$ cat config.mk
export PLATFORM = ihp-sg13g2
export DESIGN_NAME = piso_tx_scheduler_flat
export DESIGN_NICKNAME = d
export VERILOG_FILES = /design/src/rtl/piso_pkg.sv /design/src/rtl/piso_tx_scheduler_if.sv /design/src/rtl/piso_shift_reg.sv /design/src/rtl/piso_tx_scheduler.sv /design/src/flat_wrapper.sv
export SDC_FILE = /design/constraint.sdc
export NUM_CORES = 1
export LEC_CHECK = 0
export BUFFER_PORTS_ARGS = -buffer_cell sg13g2_buf_2
export CORE_MARGIN = 20
export CORE_UTILIZATION = 56
export DETAILED_ROUTE_END_ITERATION = 8
export PLACE_DENSITY = 0.95
export SKIP_LAST_GASP = 1
export SYNTH_ARGS = -nofsm -noshare
export SYNTH_HDL_FRONTEND = slang
export SYNTH_SLANG_ARGS = --single-unit
$ cat constraint.sdc
create_clock -name Clk_In -period 2.2 [get_ports Clk_In]
set_input_delay 0.44 -clock Clk_In [delete_from_list [all_inputs] [get_ports Clk_In]]
set_output_delay 0.44 -clock Clk_In [all_outputs]
set_load 0.02 [all_outputs]
$ cat src/rtl/piso_pkg.sv
// Shared types and defaults for the PISO transmit scheduler.
package piso_pkg;

  localparam int unsigned DATA_WIDTH_DEF = 16;
  localparam int unsigned GAP_CYCLES_DEF = 1;

  typedef enum logic [1:0] {
    IDLE  = 2'd0,
    SHIFT = 2'd1,
    GAP   = 2'd2
  } state_e;

  typedef logic req_id_t;

endpackage

$ cat src/rtl/piso_tx_scheduler_if.sv
// Two-requester word handshake bundle between producers and the scheduler.
interface piso_tx_scheduler_if
  import piso_pkg::*;
#(
  parameter int unsigned DATA_WIDTH = DATA_WIDTH_DEF
);

  logic                  Req0_Valid_In;
  logic [DATA_WIDTH-1:0] Req0_Data_In;
  logic                  Req0_Ready_Out;
  logic                  Req1_Valid_In;
  logic [DATA_WIDTH-1:0] Req1_Data_In;
  logic                  Req1_Ready_Out;

  modport master (
    output Req0_Valid_In, Req0_Data_In, Req1_Valid_In, Req1_Data_In,
    input  Req0_Ready_Out, Req1_Ready_Out
  );

  modport slave (
    input  Req0_Valid_In, Req0_Data_In, Req1_Valid_In, Req1_Data_In,
    output Req0_Ready_Out, Req1_Ready_Out
  );

endinterface

$ cat src/rtl/piso_shift_reg.sv
// Falling-edge load/shift register; load wins over shift, zero fill, LSB out.
module piso_shift_reg
  import piso_pkg::*;
#(
  parameter int unsigned DATA_WIDTH = DATA_WIDTH_DEF
) (
  input  logic                  Clk_In,
  input  logic                  Reset_In,
  input  logic                  load,
  input  logic                  shift,
  input  logic [DATA_WIDTH-1:0] load_data,
  output logic                  serial_out
);

  logic [DATA_WIDTH-1:0] sreg_q;

  // Load a new word or shift right by one with zero fill.
  always_ff @(negedge Clk_In or posedge Reset_In) begin
    if (Reset_In) begin
      sreg_q <= '0;
    end else if (load) begin
      sreg_q <= load_data;
    end else if (shift) begin
      sreg_q <= {1'b0, sreg_q[DATA_WIDTH-1:1]};
    end
  end

  assign serial_out = sreg_q[0];

endmodule

$ cat src/rtl/piso_tx_scheduler.sv
// Round-robin scheduler sharing one PISO register between two word requesters.
module piso_tx_scheduler
  import piso_pkg::*;
#(
  parameter int unsigned DATA_WIDTH = DATA_WIDTH_DEF,
  parameter int unsigned GAP_CYCLES = GAP_CYCLES_DEF
) (
  input  logic               Clk_In,
  input  logic               Reset_In,
  piso_tx_scheduler_if.slave req_if,
  output logic               Serial_Data_Out,
  output logic               Serial_Valid_Out,
  output logic               Frame_Start_Out,
  output logic               Frame_End_Out,
  output logic               Grant_Id_Out,
  output logic               Busy_Out
);

  localparam int unsigned BIT_W = $clog2(DATA_WIDTH);
  localparam int unsigned GAP_W = (GAP_CYCLES == 0) ? 1 : $clog2(GAP_CYCLES + 1);
  localparam logic [BIT_W-1:0] BIT_LAST = BIT_W'(DATA_WIDTH - 1);
  localparam logic [GAP_W-1:0] GAP_LAST = (GAP_CYCLES == 0) ? '0 : GAP_W'(GAP_CYCLES - 1);

  state_e                state_q;
  state_e                state_d;
  logic [BIT_W-1:0]      bit_cnt_q;
  logic [GAP_W-1:0]      gap_cnt_q;
  req_id_t               last_served_q;
  req_id_t               grant_q;
  logic                  win_valid_c;
  req_id_t               win_id_c;
  logic [DATA_WIDTH-1:0] win_data_c;
  logic                  accept_c;

  // Arbiter: single requester wins outright, a tie goes to the one not served last.
  always_comb begin
    win_valid_c = 1'b0;
    win_id_c    = 1'b0;
    if (req_if.Req0_Valid_In && req_if.Req1_Valid_In) begin
      win_valid_c = 1'b1;
      win_id_c    = ~last_served_q;
    end else if (req_if.Req0_Valid_In) begin
      win_valid_c = 1'b1;
      win_id_c    = 1'b0;
    end else if (req_if.Req1_Valid_In) begin
      win_valid_c = 1'b1;
      win_id_c    = 1'b1;
    end
    win_data_c = win_id_c ? req_if.Req1_Data_In : req_if.Req0_Data_In;
  end

  // State register.
  always_ff @(negedge Clk_In or posedge Reset_In) begin
    if (Reset_In) begin
      state_q <= IDLE;
    end else begin
      state_q <= state_d;
    end
  end

  // Next-state, handshake and frame-marker decode.
  always_comb begin
    state_d               = state_q;
    accept_c              = 1'b0;
    req_if.Req0_Ready_Out = 1'b0;
    req_if.Req1_Ready_Out = 1'b0;
    Serial_Valid_Out      = 1'b0;
    Frame_Start_Out       = 1'b0;
    Frame_End_Out         = 1'b0;
    Busy_Out              = 1'b1;
    unique case (state_q)
      IDLE: begin
        Busy_Out = 1'b0;
        // Reset gating keeps Ready low while reset is held.
        if (win_valid_c && !Reset_In) begin
          accept_c              = 1'b1;
          req_if.Req0_Ready_Out = ~win_id_c;
          req_if.Req1_Ready_Out = win_id_c;
          state_d               = SHIFT;
        end
      end
      SHIFT: begin
        Serial_Valid_Out = 1'b1;
        Frame_Start_Out  = (bit_cnt_q == '0);
        Frame_End_Out    = (bit_cnt_q == BIT_LAST);
        if (bit_cnt_q == BIT_LAST) begin
          state_d = (GAP_CYCLES == 0) ? IDLE : GAP;
        end
      end
      GAP: begin
        if (gap_cnt_q == GAP_LAST) begin
          state_d = IDLE;
        end
      end
      default: begin
        state_d = IDLE;
      end
    endcase
  end

  // Bit/gap counters saturate at their terminal counts; grant bookkeeping on accept.
  always_ff @(negedge Clk_In or posedge Reset_In) begin
    if (Reset_In) begin
      bit_cnt_q     <= '0;
      gap_cnt_q     <= '0;
      last_served_q <= 1'b1;
      grant_q       <= 1'b0;
    end else begin
      if (accept_c) begin
        bit_cnt_q     <= '0;
        last_served_q <= win_id_c;
        grant_q       <= win_id_c;
      end else if (state_q == SHIFT && bit_cnt_q != BIT_LAST) begin
        bit_cnt_q <= bit_cnt_q + BIT_W'(1);
      end
      if (state_q != GAP) begin
        gap_cnt_q <= '0;
      end else if (gap_cnt_q != GAP_LAST) begin
        gap_cnt_q <= gap_cnt_q + GAP_W'(1);
      end
    end
  end

  assign Grant_Id_Out = grant_q;

  // Shared shift register: loads on accept, shifts every SHIFT cycle.
  piso_shift_reg #(
    .DATA_WIDTH(DATA_WIDTH)
  ) u_shift_reg (
    .Clk_In    (Clk_In),
    .Reset_In  (Reset_In),
    .load      (accept_c),
    .shift     (state_q == SHIFT),
    .load_data (win_data_c),
    .serial_out(Serial_Data_Out)
  );

endmodule

$ cat src/flat_wrapper.sv
// flat-port wrapper written by rule: the top's interface ports become plain ports
module piso_tx_scheduler_flat import piso_pkg::*;
#(
  parameter int unsigned DATA_WIDTH = DATA_WIDTH_DEF,
  parameter int unsigned GAP_CYCLES = GAP_CYCLES_DEF
)
  (Clk_In, Reset_In, Serial_Data_Out, Serial_Valid_Out, Frame_Start_Out, Frame_End_Out, Grant_Id_Out, Busy_Out, req_if_Req0_Valid_In, req_if_Req0_Data_In, req_if_Req1_Valid_In, req_if_Req1_Data_In, req_if_Req0_Ready_Out, req_if_Req1_Ready_Out);
  piso_tx_scheduler_if #(.DATA_WIDTH(DATA_WIDTH)) req_if_i ();
  input  logic Clk_In;
  input  logic Reset_In;
  output logic Serial_Data_Out;
  output logic Serial_Valid_Out;
  output logic Frame_Start_Out;
  output logic Frame_End_Out;
  output logic Grant_Id_Out;
  output logic Busy_Out;
  input wire logic [$bits(req_if_i.Req0_Valid_In)-1:0] req_if_Req0_Valid_In;
  input wire logic [$bits(req_if_i.Req0_Data_In)-1:0] req_if_Req0_Data_In;
  input wire logic [$bits(req_if_i.Req1_Valid_In)-1:0] req_if_Req1_Valid_In;
  input wire logic [$bits(req_if_i.Req1_Data_In)-1:0] req_if_Req1_Data_In;
  output wire logic [$bits(req_if_i.Req0_Ready_Out)-1:0] req_if_Req0_Ready_Out;
  output wire logic [$bits(req_if_i.Req1_Ready_Out)-1:0] req_if_Req1_Ready_Out;
  assign req_if_i.Req0_Valid_In = req_if_Req0_Valid_In;
  assign req_if_i.Req0_Data_In = req_if_Req0_Data_In;
  assign req_if_i.Req1_Valid_In = req_if_Req1_Valid_In;
  assign req_if_i.Req1_Data_In = req_if_Req1_Data_In;
  assign req_if_Req0_Ready_Out = req_if_i.Req0_Ready_Out;
  assign req_if_Req1_Ready_Out = req_if_i.Req1_Ready_Out;
  piso_tx_scheduler #(.DATA_WIDTH(DATA_WIDTH), .GAP_CYCLES(GAP_CYCLES)) u_core (.Clk_In(Clk_In), .Reset_In(Reset_In), .req_if(req_if_i), .Serial_Data_Out(Serial_Data_Out), .Serial_Valid_Out(Serial_Valid_Out), .Frame_Start_Out(Frame_Start_Out), .Frame_End_Out(Frame_End_Out), .Grant_Id_Out(Grant_Id_Out), .Busy_Out(Busy_Out));
endmodule
---- Yosys cells after proc, flatten, opt, wreduce, memory -nomap -nowiden ----
Cells that the tools add are included.
storage, ports and cells
  flip-flop bits (word level) ............. 25
  output and inout bits ................... 8
cells by class
  add/subtract/negate cells ............... 2
  equality and inequality tests ........... 8
  mux-type cells .......................... 26
  bitwise gates (word level) .............. 2
  reduce and logical (&&, ||, !) cells .... 9
operator list
  operator                                             count
  2-to-1 mux 16 bit                                    3
  2-to-1 mux 1 bit                                     17
  2-to-1 mux 4 bit                                     2
  2-to-1 mux 2 bit                                     3
  one-hot mux 2 bit (3 select lines)                   1
  adder 4 x 1 -> 4 bit, second input constant          1
  equality test 4 bit, second input constant           1
  logical NOT 4 bit                                    1
  != test 2 x 1 -> 1 bit, second input constant        2
  != test 2 bit, second input constant                 2
  != test 4 bit, second input constant                 1
  nonzero test 2 bit                                   2
  logical AND 1 bit                                    3
  AND reduction 3 bit                                  1
  equality test 2 x 1 -> 1 bit, second input constant  1
  equality test 2 bit, second input constant           1
  logical NOT 2 bit                                    1
  NOT 1 bit                                            2
  adder 1 bit, second input constant                   1
  logical NOT 1 bit                                    1

---- Longest topological paths before layout ----
Gate-level depths: netlist of run 1.
  depth in word-level cells ............... 7
  gate-level depth with buffers ........... 6
  gate-level depth less buffers ........... 4

---- By module ----
A second synthesis of run 1 with hierarchy kept.
unflattened totals
  cell total of the unflattened synthesis .. 118
  area total of the unflattened synthesis .. 2614.6 µm²
modules (own cells, without submodules)
  module             instances  cells an instance  area each (µm²)
  piso_shift_reg     1          55                 1495.1
  piso_tx_scheduler  1          63                 1119.5

==> results.tsv, run 1 <==
stage	metric	value	unit
outcome	status	finished, violations left	
outcome	failed_checks	negative setup slack	
pwr	power_density	585	nW/um^2
global_routing	grt_max_degree	9	
yosys	synth.cell_area	2430	sq um
final_layout	drive_above_1_share	28.5	%
final_layout	n_fill_cell	115	
yosys	synthCells	154	
setup_path	start_kind	flop	
yosys	synth.avg_cell_area	15.8	sq um
place	port_buffers	43	
sta	slew_viol_final	0	
pwr	leakagePower	70.6	nW
clock_network	path_clk_slew	0.03	ns
global_routing	antenna_found_initial	0	
sta	rsz0062_at_grt	true	
global_routing	overflow	0	
yosys	synth_top_area_share	48.5	%
final_layout	nNetsFinal	298	
detailed_routing	viasPerCell	6.78	
detailed_routing	wl_per_cell	30.3	microns
sta	fin_skew	0.0277	ns
floorplan	row_count	16	
sta	hold_violations	0	
final_layout	diodes	0	
global_routing	grt_pass1_wl	10700	microns
setup_path	reg2reg_to	u_core.u_shift_reg.sreg_q[0]	
global_routing	gr-usage-all-layers	8.96	%
yosys	ys.warnings.count	1	
detailed_routing	drc	0	
yosys	ys_types	24	
setup_path	worstSetupPathType	flop to primary output	
clock_network	cts_tree	done	
final_layout	seqCellArea	1180	sq um
detailed_routing	vias	1763	
sta	whs	0.308	ns
sta	maxSlewHeadroom	90.1	%
setup_path	cp-endpoint	req_if_Req0_Ready_Out	
setup_path	crit_path_end_kind	primary output	
yosys	ys_seq_elements	24	
floorplan	die_x	106	microns
setup_path	worstPathRequired	1.76	ns
clock_network	cts_root_buf	buf_2	
detailed_routing	routed_wl	7870	microns
floorplan	core	3950	sq um
clock_network	cts_inserted_buffers	5	
sta	setup_slack	-0.322	ns
setup_path	worst_ep_arrival_time	2.08	ns
detailed_routing	postRouteAntennaNets	0	
sta	fanout_violations	0	
pwr	power.total	2.00	mW
hold_path	min_path_type	flop to flop	
floorplan	io_pins	44	
setup_path	ff2ff_setup_slack	1.02	ns
sta	finalSetupViolations	18	
clock_network	clock_sinks	24	
clock_network	clock_latency	0.25	ns
floorplan	taps	0	
detailed_routing	drtIter0Drc	254	
detailed_routing	drt-pass1-iter-count	4	
job	drv_cap	0	
global_routing	grt_pass1_vias	1556	
place	place_congestion	0.490	
setup_path	worstPathMaxFanout	3	
floorplan	die_y	106	microns
floorplan	die_area	11200	sq um
final_layout	syn2layout_area_growth	40.8	%
yosys	yosysTopAreaCell	dfrbpq_1	
yosys	synthTopCellsByArea	dfrbpq_1, a22oi_1, a21oi_1, buf_8, nand2_1	
place	dp_hpwl	4890	microns
pwr	ir_drop	7.95	mV
sta	max_slew.worst_pin.slew	0.247	ns
floorplan	start_util	61.4	%
clock_network	clockBufferDepth	2	
clock_network	htreeDepth	2	
setup_path	reg2reg_depth	8	
setup_path	r2r_start	u_core.state_q[0]	
final_layout	multi_input_area	962	sq um
setup_path	cp-startpoint	u_core.state_q[0]	
yosys	synth_fp_nets	190	
yosys	ys_seq_area_share	48.5	%
[worst min path at each step]
stage,start,to,slack [ns],depth (start not counted)
6_report,u_core.Grant_Id_Out,u_core.Grant_Id_Out,0.31,2
2_1_floorplan,u_core.u_shift_reg.sreg_q[15],u_core.u_shift_reg.sreg_q[15],0.27,2
3_3_place_gp,u_core.u_shift_reg.sreg_q[15],u_core.u_shift_reg.sreg_q[15],0.28,2
3_5_place_dp,u_core.u_shift_reg.sreg_q[5],u_core.u_shift_reg.sreg_q[5],0.29,2
5_1_grt,u_core.u_shift_reg.sreg_q[0],u_core.u_shift_reg.sreg_q[0],0.33,2
4_1_cts,u_core.u_shift_reg.sreg_q[5],u_core.u_shift_reg.sreg_q[5],0.30,2
[placed cells by master, fill, tap and decap left out, types with 3 or more instances in the layout]
master and n:
buf_8 11, dfrbpq_1 22, buf_1 31, a22oi_1 31, buf_4 5, buf_2 48
a21oi_1 17, nand3_1 3, or2_1 3, nand2_1 17, nor2_1 7, inv_1 40
[state kept, by name (all words and copies together), names as in the netlist]
name and count:
u_core.bit_cnt_q 4, u_core.last_served_q 1, u_core.state_q 2, u_core.u_shift_reg.sreg_q 16
u_core.Grant_Id_Out 1
[report_power, final]
| group | internal (mW) | switching (mW) | total [mW] |
|---|---|---|---|
| sequential | 0.870 | 0.0774 | 0.948 |
| combinational | 0.361 | 0.423 | 0.784 |
| clock | 0.0800 | 0.186 | 0.266 |
| total | 1.31 | 0.686 | 2.00 |
[cell type report]
| class | count | share of cell area [%] |
|---|---|---|
| multi-input cells | 99 | 28.2 |
| clock buffers | 5 | 1.33 |
| repair buffers | 91 | 29.1 |
| clock inverters | 24 | 3.83 |
| inverters | 17 | 3.08 |
| flip-flops and latches | 24 | 34.5 |
[per-layer routing]
| metal | track usage [%] | up-vias | wire length (microns) |
|---|---|---|---|
| Metal3 | 11.4 | 184 | 2790 |
| Metal2 | 25.7 | 806 | 3920 |
| Metal1 | - | 771 | - |
| Metal4 | 0.843 | 2 | 1150 |
| Metal5 | 0 | - | 4 |
[timing repair]
action                                  CTS  global route
resized for setup                         7            19
setup buffers                             8            11
pin swaps                                 4             7
hold buffers                              0             0
endpoints found under the setup margin    6            14
[logic make-up after synthesis]
group           Yosys count  share of synthesized area, %
compound gates           52                          21.9
flops                    24                          48.5
simple gates             47                          17.4
buf+inv                  31                          12.3
[Yosys cell counts]
cell type	number
a21oi_1	18
nor3_1	1
buf_1	3
dfrbpq_1	24
and3_1	2
nand3_1	3
nor2b_1	1
nand3b_1	1
nor4_1	1
nor2b_2	1
a21o_1	1
buf_2	4
nand2b_1	2
nor2_1	8
nand4_1	2
o21ai_1	2
and2_1	2
buf_8	6
a22oi_1	31
or2_1	3
inv_1	18
nor3_2	2
nand2_1	17
and4_1	1
[per-stage QoR]
step / cells / area, sq um / setup TNS (ns) / setup slack (ns) / util [%]
2_1_floorplan: 154 / 2440 / -0.110 / -0.110 / -
3_3_place_gp: 217 / 2940 / -1.22 / -0.0926 / 74.5
3_5_place_dp: 217 / 2940 / -1.99 / -0.156 / 74.5
4_1_cts: 253 / 3230 / -1.44 / -0.281 / 81.9
5_1_grt: 260 / 3410 / -2.90 / -0.396 / 86.5
6_report: 260 / 3410 / -2.31 / -0.322 / 86.5
[worst max-delay path, stage by stage (launching register included)]
cell      delay, ns
dfrbpq_2       0.19
buf_1          0.08
nor3_2         0.11
and3_1         0.19
buf_8          0.10
buf_8          0.07
No activity file was read; power rests on OpenSTA's default activity.
==> run 2, diff against run 1 <==
- MAX_ROUTING_LAYER: default -> Metal4
==> run 2 against run 1 <==
The run still ends with negative setup slack unresolved; combinational power up 1%; count of clock-buffer cells in the layout unchanged; first-iteration DRC count up 4.7%; worst hold slack better by 0.0028 ns; non-clock buffer count unchanged; via count up 2.7%; global-route usage up 3.6 points; sequential cell count unchanged; worst setup slack worse by 0.0091 ns; sequential share of layout area unchanged; utilization unchanged; critical path depth unchanged.
==> results.tsv, run 2 (same netlist as run 1, synthesis figures left out) <==
stage	metric	value	unit	change
global_routing	gr-usage-all-layers	12.5	%	+3.6 points
sta	max_slew.worst_pin.slew	0.228	ns	-0.0199 ns
clock_network	clockBufferDepth	2		unchanged
clock_network	htreeDepth	2		unchanged
floorplan	die_y	106	microns	unchanged
setup_path	worst_ep_arrival_time	2.09	ns	about the same
clock_network	clock_sinks	24		unchanged
global_routing	grt_max_degree	9		unchanged
pwr	seqPwrFrac	47.3	%	-0.2 points
sta	slew_viol_final	0		unchanged
place	port_buffers	43		unchanged
global_routing	grt_pass1_vias	1561		+0.32%
global_routing	grt-busiest-layer	Metal2		
floorplan	row_count	16		unchanged
detailed_routing	routed_wl	7860	microns	-0.19%
clock_network	cts_inserted_buffers	5		unchanged
final_layout	nNetsFinal	298		unchanged
final_layout	n_fill_cell	115		unchanged
final_layout	regMostFlops	u_core.u_shift_reg.sreg_q		
floorplan	start_util	61.4	%	unchanged
place	pre_cts_ws	-0.156	ns	unchanged
final_layout	largest_reg_flops	16		unchanged
floorplan	core	3950	sq um	unchanged
final_layout	finish.utilization	86.5	%	unchanged
outcome	status	finished, violations left		
pwr	ir_drop	7.97	mV	+0.25%
clock_network	path_clk_slew	0.03	ns	about the same
detailed_routing	drt-pass1-iter-count	4		unchanged
final_layout	top_regs	u_core.u_shift_reg.sreg_q: 16 flops, u_core.bit_cnt_q: 4 flops, u_core.state_q: 2 flops		
clock_network	cts_root_buf	buf_2		
outcome	failed_checks	negative setup slack		
hold_path	min_path_type	flop to flop		
clock_network	clock_latency	0.26	ns	about the same
pwr	internal_power	1.31	mW	about the same
detailed_routing	drc	0		unchanged
final_layout	diodes	0		unchanged
global_routing	metal2_usage	26.2	%	+0.53 points
detailed_routing	vias	1811		+2.7%
sta	fin_skew	0.0330	ns	+0.00524 ns
global_routing	grt_util_metal3	11.3	%	-0.033 points
sta	rsz0062_at_grt	true		
pwr	clkPwrFrac	13.3	%	about the same
global_routing	overflow	0		unchanged
pwr	power.total	2.01	mW	+0.44%
sta	finalSetupViolations	18		unchanged
job	drv_cap	0		unchanged
final_layout	multi_input_area	962	sq um	unchanged
floorplan	io_pins	44		unchanged
pwr	leakagePower	70.6	nW	about the same
setup_path	worstSetupPathType	flop to primary output		
pwr	comb_power_share	39.5	%	+0.2 points
pwr	swShare	34.6	%	+0.27 points
sta	hold_violations	0		unchanged
detailed_routing	viasPerCell	6.97		+2.7%
final_layout	syn2layout_area_growth	40.8	%	unchanged
detailed_routing	postRouteAntennaNets	0		unchanged
place	dp_hpwl	4890	microns	unchanged
detailed_routing	wl_per_cell	30.2	microns	-0.19%
sta	fanout_violations	0		unchanged
floorplan	taps	0		unchanged
setup_path	worstPathMaxFanout	3		unchanged
clock_network	ctsHoldBuffers	0		unchanged
setup_path	crit_path_end_kind	primary output		
final_layout	drive_above_1_share	28.5	%	unchanged
clock_network	cts_tree	done		
global_routing	metal4_usage	0.443	%	-0.40 points
pwr	power.switching	694	uW	+1.2%
final_layout	final_common_cell	buf_2		
sta	maxSlewHeadroom	90.9	%	+0.80 points
floorplan	die_area	11200	sq um	unchanged
setup_path	start_kind	flop		
floorplan	die_x	106	microns	unchanged
setup_path	worstPathRequired	1.76	ns	about the same
sta	whs	0.311	ns	+0.00275 ns
pwr	power_density	587	nW/um^2	+0.44%
detailed_routing	drtIter0Drc	266		+4.7%
global_routing	grt_pass1_wl	10700	microns	+0.27%
place	place_congestion	0.605		+23%
final_layout	seqCellArea	1180	sq um	unchanged
final_layout	final_cell_mix	buf_2, inv_1, a22oi_1, buf_1, dfrbpq_1		
sta	setup_slack	-0.331	ns	-0.00908 ns
global_routing	antenna_found_initial	0		unchanged
run 2: cell counts in the layout (fill, tap and decap cells not counted):
No cell type changed its count.
run 2: power by group through the flow:
stage               clock, mW  combinational (mW)  sequential (mW)
global placement       0.0484               0.566            0.930
global route            0.303               0.841            0.958
detailed placement     0.0484               0.615            0.939
finish                  0.266               0.792            0.948
CTS                     0.233               0.676            0.935
floorplan              0.0484               0.415            0.938
run 2: worst paths after layout:
path                                startpoint  cells after the start  slack [ns]                           end
max in group asynchronous             Reset_In                      5        0.19  u_core.u_shift_reg.sreg_q[1]
min                        u_core.Grant_Id_Out                      2        0.31           u_core.Grant_Id_Out
min in group asynchronous             Reset_In                      4        1.70  u_core.u_shift_reg.sreg_q[3]
min reg2reg                u_core.Grant_Id_Out                      2        0.31           u_core.Grant_Id_Out
max                          u_core.state_q[0]                      5       -0.33                 Frame_End_Out
max reg2reg                  u_core.state_q[0]                      8        1.01  u_core.u_shift_reg.sreg_q[1]
run 2: per-stage QoR:
step | setup TNS, ns | std cells | area (sq um)
after global placement | -1.22 | 217 | 2940
final | -2.37 | 260 | 3410
after detailed placement | -1.99 | 217 | 2940
after CTS | -1.44 | 253 | 3230
after global routing | -2.88 | 260 | 3410
after floorplan | -0.110 | 154 | 2440
run 2: timing repair:
| action | 4_1_cts | 5_1_grt |
|---|---|---|
| resized for setup | 7 | 19 |
| gates cloned | 0 | 0 |
| setup buffers | 8 | 11 |
| pin swaps | 4 | 6 |
| endpoints found under the setup margin | 6 | 14 |
run 2: layer usage:
metal / wire, microns / share of wire (%) / vias to the layer above
Metal5: 0 / 0 / -
Metal4: 1160 / 15 / 0
Metal3: 2790 / 35 / 204
Metal2: 3910 / 50 / 836
Metal1: - / - / 771
run 2: critical path, cell delays in order, from the launching register on:
cell	delay (ns)
dfrbpq_2	0.20
buf_2	0.08
nor2b_2	0.11
nand3_1	0.16
nor2_2	0.11
buf_8	0.09
run 2: layout make-up:
type	count	area share (%)
Clock buffer	5	1.33
Clock inverter	24	3.83
Inverter	17	3.08
Multi-Input combinational cell	99	28.2
Sequential cell	24	34.5
Timing Repair Buffer	91	29.1
==> run 3, diff against run 2 <==
- PLACE_DENSITY: 0.95 -> 0.86
==> run 3 against run 2 <==
The run still ends with negative setup slack unresolved; largest power group unchanged; clock skew is 0.0051 ns higher; die area stayed put; utilization is 3.2 points higher; first-iteration DRC count is 8.6% lower; sequential power hardly changed; non-clock buffer count is 14 higher; total power is 3.6% higher.
==> results.tsv, run 3 (same netlist as run 1, synthesis figures left out) <==
stage	metric	value	unit	change
outcome	status	finished, violations left		
outcome	failed_checks	negative setup slack		
pwr	clkPwrFrac	12.5	%	-0.8 points
detailed_routing	drc	0		unchanged
setup_path	start_kind	flop		
clock_network	ctsHoldBuffers	0		unchanged
hold_path	min_delay_path_depth	2		unchanged
global_routing	grt_max_degree	9		unchanged
detailed_routing	postRouteAntennaNets	0		unchanged
final_layout	design_area	3540	sq um	+3.7%
clock_network	htreeDepth	2		unchanged
final_layout	final_common_cell	buf_2		
final_layout	diodes	0		unchanged
sta	finalSetupViolations	17		-1
floorplan	die_area	11200	sq um	unchanged
setup_path	worstPathMaxFanout	6		+3
sta	max_slew.worst_pin.slew	0.254	ns	+0.0268 ns
setup_path	worstSetupPathType	flop to primary output		
setup_path	worst_ep_arrival_time	2.10	ns	about the same
pwr	power.switching	710	uW	+2.3%
floorplan	row_count	16		unchanged
hold_path	hp-start	u_core.u_shift_reg.sreg_q[0]		
floorplan	core	3950	sq um	unchanged
place	dp_hpwl	4690	microns	-4.1%
clock_network	cts_inserted_buffers	5		unchanged
global_routing	grt_pass1_wl	12000	microns	+12%
final_layout	finish.utilization	89.7	%	+3.2 points
hold_path	min_path_type	flop to flop		
clock_network	clock_latency	0.27	ns	about the same
pwr	power_density	587	nW/um^2	about the same
sta	slew_viol_final	0		unchanged
sta	hold_violations	0		unchanged
place	port_buffers	43		unchanged
pwr	swShare	34.2	%	-0.44 points
setup_path	reg2reg_to	u_core.bit_cnt_q[2]		
setup_path	r2r_start	u_core.state_q[0]		
pwr	internal_power	1.37	mW	+4.3%
floorplan	die_x	106	microns	unchanged
sta	rsz0062_at_grt	true		
final_layout	regMostFlops	u_core.u_shift_reg.sreg_q		
place	place_congestion	0.654		+8.0%
final_layout	drive_above_1_share	28.8	%	+0.37 points
final_layout	final_cell_mix	buf_2, buf_1, inv_1		
final_layout	top_regs	u_core.u_shift_reg.sreg_q: 16 flops, u_core.bit_cnt_q: 4 flops, u_core.state_q: 2 flops		
detailed_routing	vias	1836		+1.4%
sta	maxSlewHeadroom	89.9	%	-1.1 points
pwr	ir_drop	6.12	mV	-23%
setup_path	crit_path_end_kind	primary output		
clock_network	clockBufferDepth	2		unchanged
pwr	seqPwrFrac	45.6	%	-1.7 points
pwr	comb_power_share	42.0	%	+2.5 points
floorplan	io_pins	44		unchanged
floorplan	die_y	106	microns	unchanged
final_layout	syn2layout_area_growth	45.9	%	
detailed_routing	drt-pass1-iter-count	4		unchanged
global_routing	gr-usage-all-layers	14.1	%	+1.6 points
clock_network	cts_tree	done		
sta	fin_skew	0.0381	ns	+0.00515 ns
detailed_routing	viasPerCell	6.70		-3.8%
detailed_routing	wl_per_cell	30.2	microns	-0.18%
floorplan	start_util	61.4	%	unchanged
setup_path	ff2ff_setup_slack	0.06	ns	-0.95 ns
sta	fanout_violations	0		unchanged
clock_network	cts_root_buf	buf_2		
place	dpl-instance-area	2900	sq um	-1.6%
clock_network	path_clk_slew	0.04	ns	about the same
global_routing	overflow	0		unchanged
detailed_routing	routed_wl	8260	microns	+5.2%
sta	tns	-2.34	ns	+0.0226 ns
global_routing	antenna_found_initial	0		unchanged
final_layout	nNetsFinal	312		+4.7%
place	pre_cts_ws	-0.395	ns	-0.239 ns
hold_path	hold_end	u_core.u_shift_reg.sreg_q[0]		
sta	setup_slack	-0.339	ns	-0.00787 ns
pwr	leakagePower	63.0	nW	-11%
clock_network	clock_sinks	24		unchanged
detailed_routing	drtIter0Drc	243		-8.6%
floorplan	taps	0		unchanged
setup_path	worstPathRequired	1.76	ns	about the same
setup_path	reg2reg_depth	25		+17
job	drv_cap	0		unchanged
global_routing	grt_pass1_vias	1738		+11%
final_layout	largest_reg_flops	16		unchanged
sta	whs	0.312	ns	+0.000628 ns
run 3: cell types whose count changed in the layout (fill, tap and decap cells not counted), sizes merged:
| cell | change |
|---|---|
| buf | +14 |
run 3: power by group through the flow:
stage / clock (mW) / combinational [mW] / sequential [mW]
after global placement: 0.0484 / 0.547 / 0.933
after global routing: 0.294 / 0.935 / 0.956
after CTS: 0.229 / 0.770 / 0.940
final: 0.259 / 0.872 / 0.947
after detailed placement: 0.0484 / 0.585 / 0.941
after floorplan: 0.0484 / 0.415 / 0.938
run 3: what timing repair did:
action,CTS,global route
pin swaps,4,3
gates resized for setup,15,19
endpoints found under the setup margin,14,31
setup buffers,36,5
run 3: critical path: stages, from the launching register on:
cell and delay, ns:
dfrbpq_2 0.19, buf_1 0.08, nor3_2 0.11, and3_2 0.17, buf_4 0.12, buf_8 0.08
run 3: worst max path at each step:
stage	start	endpoint	slack, ns	depth (start not counted)
after floorplan	u_core.state_q[0]	Frame_End_Out	-0.11	4
after global placement	Reset_In	u_core.u_shift_reg.sreg_q[10]	-0.12	6
after detailed placement	Reset_In	u_core.u_shift_reg.sreg_q[0]	-0.39	7
after CTS	u_core.state_q[0]	Frame_End_Out	-0.25	5
after global routing	u_core.state_q[0]	req_if_Req1_Ready_Out	-0.40	5
final	u_core.state_q[0]	req_if_Req1_Ready_Out	-0.34	5
run 3: metal layers:
metal | GRT usage [%] | up-vias | wire length (microns)
Metal5 | - | - | 0
Metal4 | 1.69 | 0 | 1390
Metal3 | 12.8 | 208 | 3150
Metal2 | 28.2 | 830 | 3730
Metal1 | - | 798 | -
run 3: final cells by class:
cell class,count,area (sq um)
multi-input combinational,99,967
clock inverter,24,131
inverter,17,105
sequential,24,1180
timing repair buffer,105,1110
fill,116,408
clock buffer,5,45.4
run 3: stage by stage:
| step | cells | total power, mW |
|---|---|---|
| detailed placement | 215 | 1.57 |
| global placement | 213 | 1.53 |
| CTS | 279 | 1.94 |
| finish | 274 | 2.08 |
| floorplan | 154 | 1.40 |
| global route | 274 | 2.18 |
